## src/rtl/fill_pkg.sv

```systemverilog
// fill_pkg: shared types and screen dimensions for the VGA screen-fill block.
//   fill_state_t : sweep FSM state encoding (IDLE / BEGIN_FILL / END_FILL)
//   SCREEN_W/H   : framebuffer size in pixels (160 x 120)
//   X_MAX/Y_MAX  : last column / last row index
//   X_W/Y_W      : exact coordinate widths; COLOUR_W: colour depth
package fill_pkg;

    localparam int unsigned SCREEN_W = 160;
    localparam int unsigned SCREEN_H = 120;
    localparam int unsigned X_MAX    = SCREEN_W - 1;
    localparam int unsigned Y_MAX    = SCREEN_H - 1;
    localparam int unsigned X_W      = 8;
    localparam int unsigned Y_W      = 7;
    localparam int unsigned COLOUR_W = 3;

    typedef enum logic [1:0] {
        IDLE       = 2'b00,
        BEGIN_FILL = 2'b10,
        END_FILL   = 2'b11
    } fill_state_t;

endpackage

```

## src/rtl/fill.sv

```systemverilog
// fill: sweeps every pixel of the framebuffer once, column-major (y fastest),
// one pixel per clock, then parks in END_FILL until reset.
// Ports:
//   clk    in  - clock
//   rst    in  - asynchronous active-high reset
//   start  in  - begin a sweep when idle
//   x      out - current column (registered)
//   y      out - current row (registered)
//   colour out - column index modulo 8
//   plot   out - write strobe, high only in BEGIN_FILL
//   done   out - high only in END_FILL
module fill
    import fill_pkg::*;
(
    input  logic                clk,
    input  logic                rst,
    input  logic                start,
    output logic [X_W-1:0]      x,
    output logic [Y_W-1:0]      y,
    output logic [COLOUR_W-1:0] colour,
    output logic                plot,
    output logic                done
);

    localparam logic [X_W-1:0] X_LAST = X_W'(X_MAX);
    localparam logic [Y_W-1:0] Y_LAST = Y_W'(Y_MAX);

    fill_state_t state;

    // Colour is a slice of the registered column, so it is glitch-free.
    assign colour = x[COLOUR_W-1:0];

    always_ff @(posedge clk or posedge rst) begin
        if (rst) begin
            state <= IDLE;
            x     <= '0;
            y     <= '0;
            plot  <= 1'b0;
            done  <= 1'b0;
        end else begin
            case (state)
                IDLE: begin
                    if (start) begin
                        state <= BEGIN_FILL;
                        x     <= '0;
                        y     <= '0;
                        plot  <= 1'b1;
                        done  <= 1'b0;
                    end
                end
                BEGIN_FILL: begin
                    // Terminal compare precedes the increment, so the
                    // counters never wrap past the last pixel.
                    if (x == X_LAST && y == Y_LAST) begin
                        state <= END_FILL;
                        plot  <= 1'b0;
                        done  <= 1'b1;
                    end else if (y == Y_LAST) begin
                        y <= '0;
                        x <= x + 1'b1;
                    end else begin
                        y <= y + 1'b1;
                    end
                end
                END_FILL: begin
                    plot <= 1'b0;
                    done <= 1'b1;
                end
                default: begin
                    state <= IDLE;
                    x     <= '0;
                    y     <= '0;
                    plot  <= 1'b0;
                    done  <= 1'b0;
                end
            endcase
        end
    end

endmodule

```

## src/rtl/vga_fill_top.sv

```systemverilog
// vga_fill_top: board-level wrapper for the screen fill. Conditions the reset
// key, runs the fill sweep continuously and ties off unused board outputs.
// Optional feature macro VGA_ADAPTER_EN: when defined, the sweep drives the
// VGA DAC through vga_adapter; otherwise the DAC outputs are held idle.
// Ports:
//   CLOCK_50        in  - 50 MHz clock
//   KEY[3]          in  - asynchronous active-high reset; KEY[2:0] unused
//   SW              in  - unused
//   LEDR            out - constant 0
//   HEX0..HEX5      out - blank (active-low segments all off)
//   VGA_R/G/B       out - DAC colour (adapter or 0)
//   VGA_HS/VS/CLK   out - DAC sync/clock (adapter or idle levels)
//   VGA_X/VGA_Y     out - current pixel coordinate
//   VGA_COLOUR      out - current pixel colour
//   VGA_PLOT        out - pixel write strobe
module vga_fill_top
    import fill_pkg::*;
(
    input  logic                CLOCK_50,
    input  logic [3:0]          KEY,
    input  logic [9:0]          SW,
    output logic [9:0]          LEDR,
    output logic [6:0]          HEX0,
    output logic [6:0]          HEX1,
    output logic [6:0]          HEX2,
    output logic [6:0]          HEX3,
    output logic [6:0]          HEX4,
    output logic [6:0]          HEX5,
    output logic [7:0]          VGA_R,
    output logic [7:0]          VGA_G,
    output logic [7:0]          VGA_B,
    output logic                VGA_HS,
    output logic                VGA_VS,
    output logic                VGA_CLK,
    output logic [X_W-1:0]      VGA_X,
    output logic [Y_W-1:0]      VGA_Y,
    output logic [COLOUR_W-1:0] VGA_COLOUR,
    output logic                VGA_PLOT
);

    logic w_rst_key;
    logic r_rst_meta;
    logic r_rst_sync;
    logic w_fill_done;
    logic w_unused;

    assign w_rst_key = KEY[3];

    // Assert asynchronously, release two clocks later so the FSM never sees a
    // reset deassertion close to its clock edge.
    always_ff @(posedge CLOCK_50 or posedge w_rst_key) begin
        if (w_rst_key) begin
            r_rst_meta <= 1'b1;
            r_rst_sync <= 1'b1;
        end else begin
            r_rst_meta <= 1'b0;
            r_rst_sync <= r_rst_meta;
        end
    end

    fill fill_inst (
        .clk    (CLOCK_50),
        .rst    (r_rst_sync),
        .start  (1'b1),
        .x      (VGA_X),
        .y      (VGA_Y),
        .colour (VGA_COLOUR),
        .plot   (VGA_PLOT),
        .done   (w_fill_done)
    );

    assign LEDR = '0;
    assign HEX0 = 7'h7F;
    assign HEX1 = 7'h7F;
    assign HEX2 = 7'h7F;
    assign HEX3 = 7'h7F;
    assign HEX4 = 7'h7F;
    assign HEX5 = 7'h7F;

`ifdef VGA_ADAPTER_EN
    logic w_rst_n;
    logic w_vga_blank;
    logic w_vga_sync;

    assign w_rst_n = ~r_rst_sync;

    vga_adapter #(
        .RESOLUTION              ("160x120"),
        .MONOCHROME              ("FALSE"),
        .BITS_PER_COLOUR_CHANNEL (1)
    ) vga_u (
        .resetn    (w_rst_n),
        .clock     (CLOCK_50),
        .colour    (VGA_COLOUR),
        .x         (VGA_X),
        .y         (VGA_Y),
        .plot      (VGA_PLOT),
        .VGA_R     (VGA_R),
        .VGA_G     (VGA_G),
        .VGA_B     (VGA_B),
        .VGA_HS    (VGA_HS),
        .VGA_VS    (VGA_VS),
        .VGA_BLANK (w_vga_blank),
        .VGA_SYNC  (w_vga_sync),
        .VGA_CLK   (VGA_CLK)
    );

    assign w_unused = ^{KEY[2:0], SW, w_fill_done, w_vga_blank, w_vga_sync};
`else
    assign VGA_R   = '0;
    assign VGA_G   = '0;
    assign VGA_B   = '0;
    assign VGA_HS  = 1'b1;
    assign VGA_VS  = 1'b1;
    assign VGA_CLK = 1'b0;

    assign w_unused = ^{KEY[2:0], SW, w_fill_done};
`endif

endmodule

```

## config.mk

```make
export PLATFORM = asap7
export DESIGN_NAME = vga_fill_top
export DESIGN_NICKNAME = d
export VERILOG_FILES = /design/src/rtl/fill_pkg.sv /design/src/rtl/fill.sv /design/src/rtl/vga_fill_top.sv
export SDC_FILE = /design/constraint.sdc
export NUM_CORES = 1
export LEC_CHECK = 0
export BUFFER_PORTS_ARGS = -buffer_cell BUFx2_ASAP7_75t_R
export CELL_PAD_IN_SITES_DETAIL_PLACEMENT = 2
export CELL_PAD_IN_SITES_GLOBAL_PLACEMENT = 2
export CORE_ASPECT_RATIO = 1.25
export CORE_MARGIN = 2
export CORE_UTILIZATION = 25
export CORNER = BC
export CTS_CLUSTER_DIAMETER = 15
export CTS_CLUSTER_SIZE = 24
export DETAILED_ROUTE_END_ITERATION = 8
export PLACE_DENSITY = 0.81
export SLEW_MARGIN = 20
export SYNTH_ARGS = -nofsm -noshare
export SYNTH_HDL_FRONTEND = slang
export SYNTH_HIERARCHICAL = 1
export SYNTH_MINIMUM_KEEP_SIZE = 0
export SYNTH_SLANG_ARGS = --single-unit
```

## constraint.sdc

```tcl
# times in ps, capacitances in fF
create_clock -name CLOCK_50 -period 260 [get_ports CLOCK_50]
set_clock_uncertainty 20 [all_clocks]
set_input_delay 13 -clock CLOCK_50 [delete_from_list [all_inputs] [get_ports CLOCK_50]]
set_output_delay 13 -clock CLOCK_50 [all_outputs]
set_load 5 [all_outputs]
```

==> results of run 1 <==
==> routing by layer <==
metal / track usage, % / routed length [um] / vias up
M1: - / - / 618
M3: 7.27 / 277 / 144
M4: 3.05 / 100 / 43
M2: 7.41 / 226 / 902
M5: 1.24 / 31 / 0
M7: 0 / 0 / -
M6: 0 / 0 / 0
==> repair_timing <==
item / CTS / global route
setup buffers: 0 / 0
hold endpoints to repair: 2 / 0
hold buffers: 5 / 0
resized for setup: 0 / 0
==> power by group through the flow <==
| stage | logic, mW | registers, mW | clock network (mW) |
|---|---|---|---|
| floorplan | 0.232 | 0.142 | 0 |
| global placement | 0.234 | 0.154 | 0 |
| detailed placement | 0.236 | 0.155 | 0 |
| CTS | 0.239 | 0.151 | 0.0711 |
| global route | 0.250 | 0.153 | 0.0746 |
| finish | 0.238 | 0.151 | 0.0708 |
==> sequential cells by signal (all words and copies together), names as in the netlist <==
register / cells
r_rst_sync: 1
fill_inst/state: 2
r_rst_meta: 1
fill_inst/x: 8
fill_inst/plot: 1
fill_inst/y: 7
==> stage by stage <==
step	area (sq um)	hold slack [ps]	utilization (%)	setup WS, ps
3_3_place_gp	26.1	-9.34	28.6	21.9
5_1_grt	26.8	10.0	29.5	7.08
2_1_floorplan	28.3	-25.6	-	29.4
3_5_place_dp	26.1	-9.09	28.6	19.8
4_1_cts	26.8	9.26	29.5	14.4
6_report	26.8	9.86	29.5	12.5
==> worst max-delay path, stage by stage (launching register included) <==
cell,delay [ps]
DFFASRHQNx1,55
OR5x1,48
OR4x2,40
OA21x2,27
OA211x2,31
AOI21x1,9
==> worst max-delay path by stage <==
| stage | from | endpoint | slack (ps) |
|---|---|---|---|
| floorplan | fill_inst/x[0]$_DFFE_PP0P_ | fill_inst/x[5]$_DFFE_PP0P_ | 29 |
| global placement | fill_inst/x[1]$_DFFE_PP0P_ | fill_inst/y[6]$_DFFE_PP0P_ | 22 |
| detailed placement | fill_inst/x[1]$_DFFE_PP0P_ | fill_inst/x[1]$_DFFE_PP0P_ | 20 |
| CTS | fill_inst/x[1]$_DFFE_PP0P_ | fill_inst/x[4]$_DFFE_PP0P_ | 14 |
| global route | fill_inst/x[1]$_DFFE_PP0P_ | fill_inst/x[4]$_DFFE_PP0P_ | 7 |
| finish | fill_inst/x[1]$_DFFE_PP0P_ | fill_inst/y[6]$_DFFE_PP0P_ | 12 |
==> final cells by class <==
cell class              instances  area share [%]
tie cells                     104            17.0
well taps                      78            8.48
clock buffers                   4            1.47
flip-flops and latches         20            28.3
repair buffers                 31            8.75
inverters                      23            4.08
multi-input cells              80            32.0
==> flow_metrics.env, run 1 <==
export IMPL_wl_per_cell_um=1.87
export IMPL_finalHoldViolCount=0
export IMPL_reg2reg_slack_ps=12
export IMPL_overflow=0
export IMPL_synth_warnings=33
export IMPL_cp_start_kind="flip-flop"
export IMPL_drc_errors=0
export IMPL_initialDrtViolationCount=68
export IMPL_setup_viol=0
export IMPL_cap_viol_max_count=0
export IMPL_globalplace_congestion=0.548
export IMPL_p_seq_share_pct=32.8
export IMPL_r2r_start="fill_inst/x[1]$_DFFE_PP0P_"
export IMPL_syn_inst=214
export IMPL_layout_min_cycle_time_ps=248
export IMPL_cp_arrival_ps=250
export IMPL_power_per_cell_area_nw_per_um2=17200
export IMPL_htreeDepth=1
export IMPL_clock_sinks=20
export IMPL_detail_route_vias_per_cell=5.02
export IMPL_grt_pass1_vias=1714
export IMPL_fin_cells=340
export IMPL_final_common_cell="TIEHIx1"
export IMPL_die_x_um=12.7
export IMPL_vias=1707
export IMPL_area_delta_synth_final_pct=12.3
export IMPL_p_clk_share_pct=15.4
export IMPL_worstSetupPathType="reg2reg"
export IMPL_grt_pass1_wl_um=950
export IMPL_drive_above_1_share_pct=26.3
export IMPL_n_antenna_cell=0
export IMPL_clockRootBuffer="BUFx2"
export IMPL_r2r_end="fill_inst/y[6]$_DFFE_PP0P_"
export IMPL_port_buffer_count=20
export IMPL_syn_cell_area_sq_um=23.9
export IMPL_cts_tree="done"
export IMPL_grt_util_all_layers_pct=3.84
export IMPL_numCtsBuffers=3
export IMPL_io_pins=113
export IMPL_worstMarginPinSlew_ps=116
export IMPL_seq_area_sq_um=7.58
export IMPL_clockBufferDepth=2
export IMPL_pwr_share_comb_pct=51.8
export IMPL_num_rows=39
export IMPL_rsz0062_at_grt="false"
export IMPL_clkTransAtPathRegs_ps=27
export IMPL_fin_crit_sh_pct=95.2
export IMPL_start_util_pct=26.3
export IMPL_worstPathRequired_ps=262
export IMPL_ff2ff_path_depth=5
export IMPL_final_cell_mix="TIEHIx1, TIELOx1, BUFx2, INVx1, DFFASRHQNx1"
export IMPL_fin_total_pwr_mw=0.460
export IMPL_drv_slew=0
export IMPL_multi_input_area_sq_um=8.57
export IMPL_drtAntennaViolNets=0
export IMPL_max_slew_margin_pct=63.6
export IMPL_critPathMaxFanout=7
export IMPL_dr_pass1_iters=3
export IMPL_holdCritPathClass="in2async"
export IMPL_dp_final_hpwl_um=535
export IMPL_peakVddDrop_mv=3.72
export IMPL_dpl_cell_count=331
export IMPL_postRouteWirelength_um=636
export IMPL_grt_max_degree=19
export IMPL_clock_latency_ps=35
export IMPL_fmax_ghz=4.04
export IMPL_power_leakage_nw=12.0
export IMPL_finalSetupTns_ps=0
export IMPL_swShare_pct=49.0
export IMPL_core_sq_um=91.0
export IMPL_status="finished clean"
export IMPL_dieArea_sq_um=190
export IMPL_end_kind="flip-flop"
export IMPL_die_y_um=14.9
export IMPL_nets=278
export IMPL_fillers=572
export IMPL_intPower_mw=0.235
export IMPL_power_switching_mw=0.226
export IMPL_synth_avg_cell_area_sq_um=0.112
No activity file was read; power rests on OpenSTA's default activity.
==> run 2, diff against run 1 <==
CORE_ASPECT_RATIO = unset   (was 1.25)
CORE_UTILIZATION = 27   (was 25)
PLACE_DENSITY = 0.86   (was 0.81)
clock period = 320 ps   (was 260 ps; I/O delays follow)
==> run 2 against run 1 <==
Against the previous run: combinational power down 28%; sequential cell count unchanged; core utilization up 0.84 points; total power down 21%; setup slack better by 51 ps; sequential share of layout area up 0.89 points; final cell count down 4.7%; critical path depth unchanged; global-route usage up 0.18 points.
==> flow_metrics.env, run 2 (same netlist as run 1, synthesis figures left out) <==
export IMPL_power_leakage_nw=11.5
export IMPL_reg2reg_slack_ps=64
export IMPL_postCtsSetupRepairBufs=0
export IMPL_detail_route_vias_per_cell=5.11
export IMPL_fmax_ghz=3.90
export IMPL_r2r_start="fill_inst/y[0]$_DFFE_PP0P_"
export IMPL_postLayoutCoreUtil_pct=30.3
export IMPL_top_register="fill_inst/x"
export IMPL_startpoint="fill_inst/y[0]$_DFFE_PP0P_"
export IMPL_drc_errors=0
export IMPL_vias=1655
export IMPL_grt_pass1_wl_um=922
export IMPL_start_util_pct=27.8
export IMPL_clkTransAtPathRegs_ps=26
export IMPL_max_slew_margin_pct=64.0
export IMPL_cts_tree="done"
export IMPL_reg_largest_list="fill_inst/x (8), fill_inst/y (7), fill_inst/state (2)"
export IMPL_die_x_um=13.4
export IMPL_holdWs_ps=13.0
export IMPL_cp_arrival_ps=259
export IMPL_final_cell_mix="TIEHIx1, TIELOx1, BUFx2, INVx1, DFFASRHQNx1"
export IMPL_critPathMaxFanout=8
export IMPL_num_rows=34
export IMPL_peakVddDrop_mv=2.48
export IMPL_clockRootBuffer="BUFx2"
export IMPL_grt_pass1_vias=1638
export IMPL_dieArea_sq_um=180
export IMPL_drive_above_1_share_pct=24.6
export IMPL_area_delta_synth_final_pct=8.85
export IMPL_globalplace_congestion=0.523
export IMPL_cap_viol_max_count=0
export IMPL_layout_min_cycle_time_ps=256
export IMPL_nets=272
export IMPL_fin_total_pwr_mw=0.363
export IMPL_largest_reg_flops=8
export IMPL_core_sq_um=85.8
export IMPL_finalSetupTns_ps=0
export IMPL_power_per_cell_area_nw_per_um2=14000
export IMPL_dr_pass1_iters=4
export IMPL_worstMarginPinSlew_ps=115
export IMPL_htreeDepth=1
export IMPL_drv_slew=0
export IMPL_grt_max_degree=19
export IMPL_worstSetupPathType="reg2reg"
export IMPL_r2r_end="fill_inst/x[1]$_DFFE_PP0P_"
export IMPL_clock_sinks=20
export IMPL_crit_top_cell="OR4x2"
export IMPL_rsz0062_at_grt="false"
export IMPL_status="finished clean"
export IMPL_final_common_cell="TIEHIx1"
export IMPL_m2Wirelength_um=220
export IMPL_overflow=0
export IMPL_place_area_sq_um=25.2
export IMPL_dp_final_hpwl_um=523
export IMPL_worstPathRequired_ps=323
export IMPL_cp_start_kind="flip-flop"
export IMPL_clock_latency_ps=35
export IMPL_ff2ff_path_depth=5
export IMPL_m4RoutedLength_um=85
export IMPL_grt_util_all_layers_pct=4.02
export IMPL_clockBufferDepth=2
export IMPL_cpPeakStageDelay_ps=66
export IMPL_fin_crit_sh_pct=80.0
export IMPL_crit_slowest_cell="DFFASRHQNx1"
export IMPL_die_y_um=13.4
export IMPL_io_pins=113
export IMPL_wl_per_cell_um=1.91
export IMPL_final_area_sq_um=26.0
export IMPL_drtAntennaViolNets=0
export IMPL_setup_viol=0
export IMPL_cp_endpoint="fill_inst/x[1]$_DFFE_PP0P_"
export IMPL_end_kind="flip-flop"
export IMPL_port_buffer_count=20
export IMPL_n_antenna_cell=0
export IMPL_finalHoldViolCount=0
export IMPL_initialDrtViolationCount=57
export IMPL_holdCritPathClass="in2async"
export IMPL_numCtsBuffers=3
export IMPL_route_m3_wl_um=273
export IMPL_postRouteWirelength_um=620
export IMPL_path_cells="OR4x2 > OR4x2 > OR2x4 > NAND2x2 > AO221x2"
run 2: cell types whose count changed in the layout (fill, tap and decap cells not counted), sizes merged:
cell / before / now
BUF: 35 / 29
run 2: area by class of cell:
type,instances,area (sq um)
inverter,23,1.09
tap,68,1.98
sequential,20,7.58
clock buffer,4,0.394
multi-input combinational,80,8.57
fill,542,59.8
timing repair buffer,25,1.82
tie,104,4.55
run 2: power by group:
group          switching, mW  internal, mW  total [mW]  leakage [nW]
logic                  0.117        0.0554       0.172          8.92
registers             0.0333        0.0999       0.133          2.30
clock network         0.0306        0.0268      0.0574         0.283
run 2: timing repair:
action,in CTS,in global routing
gates resized for setup,0,0
setup endpoints to repair,0,0
endpoints found under the hold margin,2,0
hold buffers,5,0
run 2: metal layers:
metal	GRT usage [%]	share of wire, %	vias up
M1	-	-	606
M2	7.57	35	858
M3	7.61	44	141
M4	2.62	14	50
M5	1.99	6.6	0
M6	0	0	0
M7	0	0	-
run 2: worst min path at each step:
| stage | cells past startpoint | end |
|---|---|---|
| 2_1_floorplan | 1 | r_rst_meta$_DFF_PP1_ |
| 3_3_place_gp | 2 | r_rst_sync$_DFF_PP1_ |
| 3_5_place_dp | 2 | r_rst_sync$_DFF_PP1_ |
| 4_1_cts | 7 | r_rst_meta$_DFF_PP1_ |
| 5_1_grt | 7 | r_rst_sync$_DFF_PP1_ |
| 6_report | 7 | r_rst_sync$_DFF_PP1_ |
run 2: worst max-delay path, delay by kind of cell, from the launching register on:
| kind | cells | cell delay [ps] |
|---|---|---|
| AOI/OAI and AO/OA | 1 | 26 |
| and+or+nand+nor | 4 | 130 |
| DFF | 1 | 66 |
run 2: stage by stage:
stage               instances  setup WS [ps]
finish                    324           63.9
global route              324           58.3
CTS                       324           63.1
detailed placement        315           67.8
global placement          315           69.9
floorplan                 315           89.4
==> run 3, diff against run 2 <==
ABC_AREA = 1   (was unset)
CORE_UTILIZATION = 24   (was 27)
PLACE_DENSITY = 0.78   (was 0.86)
clock period = 235 ps   (was 320 ps; I/O delays follow)
==> run 3 against run 2 <==
Against the previous run: combinational power is 91% higher; register-to-register slack worse by 48 ps; sequential power is 31% higher; design area is 12% higher; sequential share of layout area is 3.2 points lower; wire length is 0.97% higher; clock power is 36% higher; final cell count is 11% higher; critical endpoint unchanged.
==> flow_metrics.env, run 3 <==
export IMPL_cp_start_kind="flip-flop"
export IMPL_io_pins=113
export IMPL_cpPeakStageDelay_ps=58
export IMPL_numCtsBuffers=3
export IMPL_cap_viol_max_count=0
export IMPL_worstMarginPinSlew_ps=116
export IMPL_p_seq_share_pct=30.0
export IMPL_die_x_um=14.5
export IMPL_max_slew_margin_pct=63.9
export IMPL_cp_top_family="simple AND/OR/NAND/NOR gates"
export IMPL_crit_slowest_cell="DFFASRHQNx1"
export IMPL_p_clk_share_pct=13.5
export IMPL_largest_reg_flops=8
export IMPL_drive_above_1_share_pct=22.3
export IMPL_final_common_cell="TIEHIx1"
export IMPL_worstSetupPathType="reg2reg"
export IMPL_place_ws_ps=20.0
export IMPL_end_kind="flip-flop"
export IMPL_dp_final_hpwl_um=544
export IMPL_dr_pass1_iters=2
export IMPL_power_switching_mw=0.308
export IMPL_postCtsSetupRepairBufs=0
export IMPL_final_cell_mix="TIEHIx1, TIELOx1, OAI21x1, BUFx2, DFFASRHQNx1"
export IMPL_layout_min_cycle_time_ps=219
export IMPL_detail_route_vias_per_cell=4.61
export IMPL_top_register="fill_inst/x"
export IMPL_synth_warnings=33
export IMPL_htreeDepth=1
export IMPL_start_util_pct=24.7
export IMPL_path_cells="NOR2x2 > NAND2x2 > INVx1 > NAND2x1 > NOR2x1 > OAI21x1 > NAND2x2 > OAI21x1"
export IMPL_reg_largest_list="fill_inst/x (8), fill_inst/y (7), fill_inst/state (2)"
export IMPL_port_buffer_count=20
export IMPL_grt_pass1_wl_um=990
export IMPL_setup_viol=0
export IMPL_n_antenna_cell=0
export IMPL_holdWs_ps=9.18
export IMPL_die_y_um=14.5
export IMPL_holdCritPathClass="in2async"
export IMPL_cp_arrival_ps=221
export IMPL_clkTransAtPathRegs_ps=27
export IMPL_final_area_sq_um=29.1
export IMPL_status="finished clean"
export IMPL_fin_crit_sh_pct=93.1
export IMPL_overflow=0
export IMPL_grt_util_all_layers_pct=3.64
export IMPL_power_per_cell_area_nw_per_um2=19900
export IMPL_num_rows=38
export IMPL_syn_inst=234
export IMPL_peakVddDrop_mv=4.17
export IMPL_cts_resized=0
export IMPL_cp_num_buf_inv=1
export IMPL_worstPathRequired_ps=237
export IMPL_cts_tree="done"
export IMPL_vias=1655
export IMPL_critPathMaxFanout=8
export IMPL_dieArea_sq_um=209
export IMPL_finalSetupTns_ps=0
export IMPL_pwr_share_comb_pct=56.6
export IMPL_clockRootBuffer="BUFx2"
export IMPL_finalHoldViolCount=0
export IMPL_rsz0062_at_grt="false"
export IMPL_clock_latency_ps=35
export IMPL_reg2reg_slack_ps=16
export IMPL_setup_slack_ps=16.2
export IMPL_clock_sinks=20
export IMPL_place_area_sq_um=28.4
export IMPL_drv_slew=0
export IMPL_nets=299
export IMPL_syn_cell_area_sq_um=26.2
export IMPL_fin_cells=359
export IMPL_intPower_mw=0.273
export IMPL_postRouteWirelength_um=626
export IMPL_power_leakage_nw=13.3
export IMPL_drc_errors=0
export IMPL_grt_max_degree=19
export IMPL_swShare_pct=53.0
export IMPL_initialDrtViolationCount=26
export IMPL_synth_avg_cell_area_sq_um=0.112
export IMPL_globalplace_congestion=0.534
export IMPL_clockBufferDepth=2
export IMPL_dpl_cell_count=350
export IMPL_area_delta_synth_final_pct=11.1
export IMPL_wl_per_cell_um=1.74
export IMPL_core_sq_um=106
export IMPL_drtAntennaViolNets=0
export IMPL_fmax_ghz=4.57
export IMPL_grt_pass1_vias=1736
==> run 3: worst paths after layout <==
path                       cells after the start                        from                         end
hold reg to reg                                1        r_rst_meta$_DFF_PP1_        r_rst_sync$_DFF_PP1_
hold / removal                                 7                      KEY[3]        r_rst_meta$_DFF_PP1_
min in group CLOCK_50                          1        r_rst_meta$_DFF_PP1_        r_rst_sync$_DFF_PP1_
setup / recovery                               8  fill_inst/x[0]$_DFFE_PP0P_  fill_inst/x[1]$_DFFE_PP0P_
max in group asynchronous                      2        r_rst_sync$_DFF_PP1_  fill_inst/x[5]$_DFFE_PP0P_
setup reg to reg                               8  fill_inst/x[0]$_DFFE_PP0P_  fill_inst/x[1]$_DFFE_PP0P_
==> run 3: final cells by class <==
cell class                      instances  area (sq um)
Clock buffer                            4         0.394
Inverter                               29          1.65
Timing Repair Buffer                   31          2.41
Sequential cell                        20          7.58
Fill cell                             650          77.2
Tie cell                              102          4.46
Multi-Input combinational cell         97          10.4
Tap cell                               76          2.22
==> run 3: worst register-to-register path: stages, from the launching register on <==
cell,delay [ps]
DFFASRHQNx1,58
NOR2x2,24
NAND2x2,20
INVx1,12
NAND2x1,11
NOR2x1,12
OAI21x1,14
NAND2x2,21
OAI21x1,15
==> run 3: routing by layer <==
layer  share of wire [%]  wire length (um)  vias up  track usage, %
M3                    45               281      117            6.97
M7                     0                 0        -               0
M5                   5.3                33        0            1.39
M4                    13                79       49            2.33
M6                     0                 0        0               0
M2                    37               231      851            7.18
M1                     -                 -      638               -
==> run 3: timing repair <==
action	4_1_cts	5_1_grt
hold buffers	5	0
endpoints found under the hold margin	2	0
endpoints found under the setup margin	0	0
==> run 3: power groups by stage <==
stage / Sequential (mW) / Combinational, mW / Clock, mW
final: 0.174 / 0.329 / 0.0782
after global routing: 0.177 / 0.347 / 0.0851
after CTS: 0.175 / 0.331 / 0.0804
after detailed placement: 0.178 / 0.328 / 0
after global placement: 0.177 / 0.325 / 0
after floorplan: 0.180 / 0.297 / 0
==> run 3: stage by stage <==
stage | utilization, % | power [mW]
CTS | 27.4 | 0.586
floorplan | - | 0.477
finish | 27.4 | 0.581
global placement | 26.7 | 0.502
detailed placement | 26.7 | 0.506
global route | 27.4 | 0.609
